### src/rtl/tow_pkg.sv
// Shared tug-of-war definitions: round FSM states and the scorer's terminal patterns.
// Latency: n/a (types and constants only).
// Backpressure: n/a.
package tow_pkg;

   typedef enum logic [2:0] {
      ST_RELEASE  = 3'd0,
      ST_ARM      = 3'd1,
      ST_LIT      = 3'd2,
      ST_FIRE     = 3'd3,
      ST_HOLD     = 3'd4,
      ST_GAMEOVER = 3'd5
   } state_t;

   // Score word is [L3 L2 L1 N R1 R2 R3]
   localparam logic [6:0] SCORE_WL  = 7'b1110000;
   localparam logic [6:0] SCORE_WR  = 7'b0000111;
   localparam logic [6:0] SCORE_ERR = 7'b1010101;

   // True when the score word ends the game (either player won, or the scorer flagged an error)
   function automatic logic is_final(input logic [6:0] s);
      return (s == SCORE_WL) || (s == SCORE_WR) || (s == SCORE_ERR);
   endfunction

endpackage

### src/rtl/push_sync.sv
// Push button synchronizer (2 flops) plus rising-edge detector on the synchronized level.
// Latency: level valid 2 cycles after the pin is sampled; rise pulses for one cycle in that same cycle.
// Backpressure: none; samples the pin every cycle, a held button yields a single rise.
module push_sync (
   input  logic clk,
   input  logic rst,
   input  logic pb,
   output logic sync,
   output logic rise
);

   logic s1, s2, s3;

   // Metastability chain plus one extra stage to remember the previous level
   always_ff @(posedge clk) begin
      if (rst) begin
         s1 <= 1'b0;
         s2 <= 1'b0;
         s3 <= 1'b0;
      end else begin
         s1 <= pb;
         s2 <= s1;
         s3 <= s2;
      end
   end

   assign sync = s2;
   assign rise = s2 & ~s3;

endmodule

### src/rtl/round_ctrl.sv
// Tug-of-war round controller: release wait, random lights-off delay, push arbitration, hold, game over.
// Latency: pin sampled high at edge k gives the winrnd pulse in the cycle after edge k+3.
// Backpressure: none; the scorer must accept winrnd whenever it pulses, score is read only at the end of HOLD.
module round_ctrl
   import tow_pkg::*;
#(
   parameter logic [15:0] DELAY_MIN   = 16'd5000,
   parameter int          DELAY_W     = 12,
   parameter logic [15:0] HOLD_CYCLES = 16'd20000,
   parameter logic [15:0] LFSR_SEED   = 16'hACE1
) (
   input  logic       clk,
   input  logic       rst,
   input  logic       pb_l,
   input  logic       pb_r,
   input  logic [6:0] score,
   output logic       leds_on,
   output logic       winrnd,
   output logic       right,
   output logic       tie,
   output logic       game_over
);

   logic        s2_l, s2_r, e_l, e_r;
   logic [15:0] lfsr;
   state_t      state, state_nx;
   logic [16:0] cnt, cnt_nx;
   logic        el_q, er_q, lit_q;
   logic        el_nx, er_nx, lit_nx;
   logic        leds_nx, winrnd_nx, right_nx, tie_nx, go_nx;
   logic [16:0] arm_delay, cnt_dec;
   logic        cnt_last;

   push_sync u_sync_l (.clk(clk), .rst(rst), .pb(pb_l), .sync(s2_l), .rise(e_l));
   push_sync u_sync_r (.clk(clk), .rst(rst), .pb(pb_r), .sync(s2_r), .rise(e_r));

   // Free-running Fibonacci LFSR, taps 16,14,13,11
   always_ff @(posedge clk) begin
      if (rst) lfsr <= LFSR_SEED;
      else     lfsr <= {lfsr[14:0], lfsr[15] ^ lfsr[13] ^ lfsr[12] ^ lfsr[10]};
   end

   assign arm_delay = {1'b0, DELAY_MIN} + 17'(lfsr[DELAY_W-1:0]);
   assign cnt_dec   = (cnt != 17'd0) ? cnt - 17'd1 : 17'd0;
   // Leaving on the count-to-1 cycle makes the dwell exactly the loaded value
   assign cnt_last  = (cnt <= 17'd1);

   // Next state, counter loads and push latches; output values derived from them
   always_comb begin
      state_nx = state;
      cnt_nx   = cnt;
      el_nx    = el_q;
      er_nx    = er_q;
      lit_nx   = lit_q;
      case (state)
         ST_RELEASE: begin
            if (!s2_l && !s2_r) begin
               state_nx = ST_ARM;
               cnt_nx   = arm_delay;
            end
         end
         ST_ARM: begin
            cnt_nx = cnt_dec;
            // A push wins over the delay expiring in the same cycle: it is a jump
            if (e_l || e_r) begin
               state_nx = ST_FIRE;
               el_nx    = e_l;
               er_nx    = e_r;
               lit_nx   = 1'b0;
            end else if (cnt_last) begin
               state_nx = ST_LIT;
            end
         end
         ST_LIT: begin
            if (e_l || e_r) begin
               state_nx = ST_FIRE;
               el_nx    = e_l;
               er_nx    = e_r;
               lit_nx   = 1'b1;
            end
         end
         ST_FIRE: begin
            state_nx = ST_HOLD;
            cnt_nx   = {1'b0, HOLD_CYCLES};
         end
         ST_HOLD: begin
            cnt_nx = cnt_dec;
            if (cnt_last) state_nx = is_final(score) ? ST_GAMEOVER : ST_RELEASE;
         end
         ST_GAMEOVER: state_nx = ST_GAMEOVER;
         default:     state_nx = ST_RELEASE;
      endcase

      winrnd_nx = (state == ST_FIRE);
      right_nx  = (state == ST_FIRE) & er_q & ~el_q;
      tie_nx    = (state == ST_FIRE) & er_q & el_q;
      // Lights stay as they were at detection until the winrnd cycle has been shown
      leds_nx   = (state_nx == ST_LIT) | ((state_nx == ST_FIRE) & lit_nx) | ((state == ST_FIRE) & lit_q);
      go_nx     = (state_nx == ST_GAMEOVER);
   end

   // State register, shared counter, push latches and registered outputs
   always_ff @(posedge clk) begin
      if (rst) begin
         state     <= ST_RELEASE;
         cnt       <= '0;
         el_q      <= 1'b0;
         er_q      <= 1'b0;
         lit_q     <= 1'b0;
         leds_on   <= 1'b0;
         winrnd    <= 1'b0;
         right     <= 1'b0;
         tie       <= 1'b0;
         game_over <= 1'b0;
      end else begin
         state     <= state_nx;
         cnt       <= cnt_nx;
         el_q      <= el_nx;
         er_q      <= er_nx;
         lit_q     <= lit_nx;
         leds_on   <= leds_nx;
         winrnd    <= winrnd_nx;
         right     <= right_nx;
         tie       <= tie_nx;
         game_over <= go_nx;
      end
   end

endmodule

### config.mk
export PLATFORM = ihp-sg13g2
export DESIGN_NAME = round_ctrl
export DESIGN_NICKNAME = d
export VERILOG_FILES = /design/src/rtl/tow_pkg.sv /design/src/rtl/push_sync.sv /design/src/rtl/round_ctrl.sv
export SDC_FILE = /design/constraint.sdc
export NUM_CORES = 1
export LEC_CHECK = 0
export ABC_AREA = 0
export BUFFER_PORTS_ARGS = -buffer_cell sg13g2_buf_1
export CAP_MARGIN = 20
export CORE_MARGIN = 20
export CORE_UTILIZATION = 65
export DETAILED_ROUTE_END_ITERATION = 10
export GPL_TIMING_DRIVEN = 1
export PLACE_DENSITY = 0.87
export REMOVE_ABC_BUFFERS = 1
export SLEW_MARGIN = 10
export SYNTH_ARGS = -nofsm -noshare
export SYNTH_HDL_FRONTEND = slang
export SYNTH_HIERARCHICAL = 1
export SYNTH_SLANG_ARGS = --single-unit
### constraint.sdc
create_clock -name clk -period 2.1 [get_ports clk]
set_input_delay 0.42 -clock clk [delete_from_list [all_inputs] [get_ports clk]]
set_output_delay 0.42 -clock clk [all_outputs]
set_load 0.05 [all_outputs]
==> results of run 1 <==
## metal layers
layer | up-vias | GRT usage | part of all wire
Metal4 | 6 | 0.000880 | 0.043
Metal1 | 1227 | - | -
Metal3 | 73 | 0.111 | 0.40
Metal2 | 1032 | 0.207 | 0.54
Metal5 | - | 0 | 0.0083
## area by class of cell
class / count / share of cell area
Sequential cell: 50 / 0.437
Multi-Input combinational cell: 227 / 0.418
Tie cell: 50 / 0.0648
Timing Repair Buffer: 28 / 0.0363
Clock buffer: 9 / 0.0233
Inverter: 15 / 0.0146
Clock inverter: 6 / 0.00583
## cells in the final DEF, fill, tap and decap left out, types with 7 or more instances in the layout
cell	netlist	final
a21oi_1	17	17
a221oi_1	10	10
and2_1	8	8
buf_1	7	28
buf_4	0	9
dfrbpq_1	50	50
inv_1	15	21
nand2_1	17	17
nand3_1	13	13
nor2_1	22	22
nor2b_1	16	16
nor3_1	9	9
nor4_1	7	7
o21ai_1	31	31
or2_1	12	12
tiehi	3	50
## registers in the layout, summed over array words and instances, names as in the netlist
register,count
game_over,1
lfsr,16
right,1
er_q,1
cnt,17
u_sync_l/s3,1
el_q,1
u_sync_r/sync,1
tie,1
winrnd,1
u_sync_r/s1,1
state,3
u_sync_l/sync,1
u_sync_r/s3,1
u_sync_l/s1,1
leds_on,1
lit_q,1
## cell families (layout without fill, tap and decap cells)
| kind of cell | count (synthesis) | after routing | share of synthesized area |
|---|---|---|---|
| AO/OA/AOI/OAI | 70 | 70 | 0.145 |
| XOR/XNOR | 10 | 10 | 0.0291 |
| buffers and inverters | 25 | 58 | 0.0349 |
| flip-flops | 50 | 50 | 0.491 |
| multiplexers | 4 | 4 | 0.0146 |
| other | 3 | 50 | 0.00437 |
| AND/OR/NAND/NOR | 143 | 143 | 0.281 |
## where the power goes
part / internal (mW) / switching (mW)
combinational: 0.416 / 0.679
sequential: 1.50 / 0.131
clock: 0.167 / 0.209
total: 2.08 / 1.02
## how the worst max path moves through the flow
stage,from,end,slack (ps)
3_3_place_gp,state[0],cnt[15],670
5_1_grt,state[0],cnt[15],450
3_5_place_dp,state[0],cnt[15],610
2_1_floorplan,state[0],cnt[15],780
6_report,state[0],cnt[15],580
4_1_cts,state[0],cnt[15],600
## worst reg2reg max path: stages (launching register included)
cell,delay [ps]
dfrbpq_1,260
xor2_1,340
nor2_2,160
a221oi_1,370
nand3b_1,170
o21ai_1,100
==> reports/metrics.csv, run 1 <==
stage,metric,value,unit
outcome,status,finished clean,
die,die_area,16300,sq um
layout,multi_input_area,2340,sq um
synth,synth_most_common_cell,dfrbpq_1,
sta,fmax,658,MHz
cts,cts_root_buffer,buf_4,
synth,synthDistinctLibCells,33,
placed_design,numPortBuffers,15,
sta,finalHoldViolCount,0,
drt,via_count,2338,
layout,area_growth,12.3,%
global_routing,grt_first_pass_wirelength,13.9,mm
drt,drtPass1Iterations,4,
layout,fin_area,5600,sq um
die,fp.dieH,128,microns
die,die_width,128,microns
min_path,min_path_type,reg2reg,
layout,finalNetCount,392,
global_routing,grt_max_degree,9,
setup_path,r2r-end,cnt[15],
sta,drv_fanout,0,
sta,fin_skew,7.22,ps
placed_design,placed_cells,370,
cts,holdBufCountCts,0,
synth,synth.yosys.seq_area_share,0.491,
global_routing,overflow,0,
global_routing,antenna_found_initial,0,
setup_path,slowest_delay,370,ps
sta,worst_slew_pin_slew,543,ps
synth,ys_seq_elements,50,
min_path,min_from,u_sync_r/s1,
synth,synth_top_area_share,0.491,
setup_path,critPathBufInv,0,
sta,finalWorstSetupSlack,579,ps
die,tap_cells,0,
drt,drt_iter0_markers,195,
placed_design,dpl_cell_area,5440,sq um
die,ios,16,
flow_run,cap_violations,0,
setup_path,cp_cell_sequence,xor2_1 -> nor2_2 -> a221oi_1 -> nand3b_1 -> o21ai_1,
die,initial_core_util,0.687,
power,ir_drop,4.97,mV
synth,yosys.area.top_type,dfrbpq_1,
synth,synthCells,305,
cts,path_clk_slew,50,ps
sta,tns,0,ps
placed_design,dp_hpwl,6.66,mm
die,rows,22,
sta,fin_crit_sh,0.724,
synth,yosys-top-cells-area,"dfrbpq_1 49%, o21ai_1 5.6%, nor2_1 3.2%",
cts,numClockSinks,50,
min_path,whs_endpoint,u_sync_r/sync,
drt,postRouteAntennaNets,0,
cts,htreeDepth,3,
synth,avgSynthCellArea,16.4,sq um
setup_path,cp.depth,5,
sta,slew_headroom,0.783,
setup_path,cp-start-kind,flop,
power,power_density,554,nW/um^2
drt,routed_wl,8.40,mm
setup_path,worst_ep_required_time,2200,ps
layout,seq_area,2450,sq um
drt,wl_metal2,4.57,mm
sta,fin_crit,1520,ps
global_routing,gr-usage-all-layers,0.0766,
layout,drive_gt1_frac,0.0519,
cts,clk_latency,230,ps
drt,drc,0,
die,coreArea,7260,sq um
placed_design,place_ws,613,ps
setup_path,worstSetupPathType,reg2reg,
setup_path,rr_startpoint,state[0],
setup_path,cp_slowest_cell,a221oi_1,
power,leakage,127,nW
synth,synthTopCellsByCount,"50 x dfrbpq_1, 31 x o21ai_1, 22 x nor2_1",
layout,fin_util,0.771,
power,power,3.10,mW
setup_path,rr_worst_depth,5,
synth,syn_area,4990,sq um
global_routing,grt_pass1_vias,2319,
sta,rsz0062_at_grt,no,
sta,maxSlewViolCount,0,
setup_path,worst_setup_path_end_kind,flop,
cts,post_cts_resized,0,
setup_path,worstPathArrival,1620,ps
drt,wl_per_cell,21.8,microns
drt,wl_metal3,3.39,mm
min_path,min_path_cells,1,
setup_path,r2r_setup_slack,580,ps
layout,n_antenna_cell,0,
cts,cts_buffer_depth,2,
cts,post-cts-setup-buffers,0,
layout,stdcell_count,385,
setup_path,cp_max_fo,8,
placed_design,gp_congestion,0.480,
sta,hold_ws,260,ps
synth,ys.flop_type,dfrbpq_1,
layout,num-fill-cells,335,
synth,yosys_warnings,5,
drt,vias_per_cell,6.07,
setup_path,cp_top_family,compound AO/OA/AOI/OAI gates,
drt,wl_metal4,359,microns
cts,cts_tree,done,
cts,cts_buffers,9,
sta,setup_violations,0,
(Power assumes the default switching activity.)
==> run 2, diff against run 1 <==
--- a/config.mk
+++ b/config.mk
@@ -9,10 +9,10 @@
 export BUFFER_PORTS_ARGS = -buffer_cell sg13g2_buf_1
 export CAP_MARGIN = 20
 export CORE_MARGIN = 20
-export CORE_UTILIZATION = 65
+export CORE_UTILIZATION = 60
 export DETAILED_ROUTE_END_ITERATION = 10
 export GPL_TIMING_DRIVEN = 1
-export PLACE_DENSITY = 0.87
+export PLACE_DENSITY = 0.81
 export REMOVE_ABC_BUFFERS = 1
 export SLEW_MARGIN = 10
 export SYNTH_ARGS = -nofsm -noshare
==> constraint.sdc (replaced) <==
create_clock -name clk -period 1.4 [get_ports clk]
set_input_delay 0.28 -clock clk [delete_from_list [all_inputs] [get_ports clk]]
set_output_delay 0.28 -clock clk [all_outputs]
set_load 0.05 [all_outputs]
==> run 2 against run 1 <==
Against the previous run: count of clock-buffer cells in the layout unchanged; sequential share of layout area shrank 0.71 points; clock skew up 8.7 ps; utilization is 4.9 points lower; total power is 55% higher; critical endpoint is now cnt[14]; critical path depth unchanged; setup slack worse by 480 ps; non-clock buffer count increased by 12; design area is 1.7% higher; fmax up 17%.
==> reports/metrics.csv, run 2 (synthesized netlist as in run 1, its figures left out) <==
stage,metric,value,unit
sta,fin_skew,15.9,ps
power,power_density,843,nW/um^2
sta,finalHoldViolCount,0,
layout,top_register,cnt,
die,coreArea,7890,sq um
sta,setup_violations,0,
layout,multi_input_area,2340,sq um
drt,postRouteAntennaNets,0,
power,leakage,169,nW
drt,drtPass1Iterations,4,
setup_path,cp_cell_sequence,nor4_2 -> nand2_1 -> nor3_1 -> mux2_1 -> a221oi_1,
global_routing,grt_pass1_vias,2397,
setup_path,cp_top_family,simple AND/OR/NAND/NOR gates,
setup_path,r2r_setup_slack,100,ps
power,ir_drop,7.15,mV
sta,finalWorstSetupSlack,101,ps
cts,numClockSinks,50,
sta,worst_slew_pin_slew,287,ps
placed_design,dpl_cell_area,5530,sq um
cts,path_clk_slew,50,ps
global_routing,overflow,0,
setup_path,critPathBufInv,0,
cts,post_cts_resized,0,
setup_path,rr_startpoint,cnt[9],
drt,wl_metal3,3.77,mm
layout,fin_area,5700,sq um
die,fp.dieH,131,microns
drt,via_count,2403,
sta,drv_fanout,0,
sta,rsz0062_at_grt,no,
cts,cts_buffer_depth,2,
global_routing,grt_max_degree,9,
flow_run,cap_violations,0,
setup_path,r2r-end,cnt[14],
sta,tns,0,ps
cts,post-cts-setup-buffers,0,
setup_path,worstSetupPathType,reg2reg,
sta,fin_crit_sh,0.928,
global_routing,antenna_found_initial,0,
layout,seq_area,2450,sq um
setup_path,rr_worst_depth,5,
cts,holdBufCountCts,0,
layout,n_antenna_cell,0,
power,power,4.80,mW
cts,cts_buffers,9,
setup_path,worstPathArrival,1390,ps
layout,area_growth,14.2,%
drt,drc,0,
setup_path,cp_max_fo,6,
placed_design,place_ws,145,ps
global_routing,grt_first_pass_wirelength,14.5,mm
min_path,min_path_type,in2reg,
layout,largest_register_ffs,17,
layout,layout_common_cells,"50 x dfrbpq_1, 50 x tiehi, 37 x buf_1",
die,initial_core_util,0.632,
setup_path,cp-start-kind,flop,
die,die_area,17200,sq um
cts,cts_tree,done,
layout,reg_top3,"cnt: 17 flops, lfsr: 16 flops, state: 3 flops",
drt,wl_metal4,403,microns
sta,slew_headroom,0.886,
setup_path,worst_setup_path_end_kind,flop,
sta,fmax,770,MHz
drt,wl_per_cell,22.8,microns
layout,fin_util,0.722,
drt,drt_iter0_markers,177,
outcome,status,finished clean,
sta,maxSlewViolCount,0,
placed_design,numPortBuffers,15,
placed_design,dp_hpwl,7.02,mm
die,die_width,131,microns
global_routing,gr-usage-all-layers,0.0745,
layout,num-fill-cells,342,
drt,routed_wl,9.05,mm
drt,vias_per_cell,6.05,
die,tap_cells,0,
drt,wl_metal2,4.87,mm
cts,htreeDepth,3,
min_path,min_path_cells,2,
placed_design,gp_congestion,0.457,
layout,drive_gt1_frac,0.0579,
die,ios,16,
cts,cts_root_buffer,buf_4,
min_path,min_from,pb_r,
setup_path,cp_slowest_cell,dfrbpq_1,
sta,fin_crit,1300,ps
setup_path,worst_ep_required_time,1500,ps
die,rows,23,
min_path,whs_endpoint,u_sync_r/s1,
layout,finalNetCount,404,
setup_path,slowest_delay,240,ps
cts,clk_latency,240,ps
[run 2: through the flow]
step,hold WS (ps),instances
after detailed placement,252,382
after floorplan,241,342
final,191,397
after global routing,172,397
after CTS,184,397
after global placement,249,382
[run 2: cell type report]
cell class,instances,share of cell area
inverters,15,0.0143
clock inverters,6,0.00573
multi-input cells,227,0.411
flip-flops and latches,50,0.430
tie cells,50,0.0637
clock buffers,9,0.0229
repair buffers,40,0.0519
[run 2: report_power, final]
| part | switching (mW) | internal (mW) |
|---|---|---|
| sequential | 0.193 | 2.25 |
| clock | 0.330 | 0.250 |
| combinational | 1.09 | 0.690 |
| total | 1.61 | 3.19 |
[run 2: metal layers]
metal	global-route usage	share of wire	vias to the layer above
Metal1	-	-	1251
Metal2	0.202	0.54	1072
Metal3	0.107	0.42	80
Metal4	0.00163	0.045	0
Metal5	0	0	-
[run 2: how the worst max path moves through the flow]
stage / startpoint / to / slack (ps) / depth (start not counted)
after global routing: cnt[9] / leds_on / 20 / 5
after detailed placement: cnt[9] / game_over / 140 / 5
final: cnt[9] / cnt[14] / 100 / 5
after global placement: state[0] / cnt[7] / 200 / 6
after CTS: cnt[9] / game_over / 110 / 5
after floorplan: state[0] / cnt[15] / 80 / 5
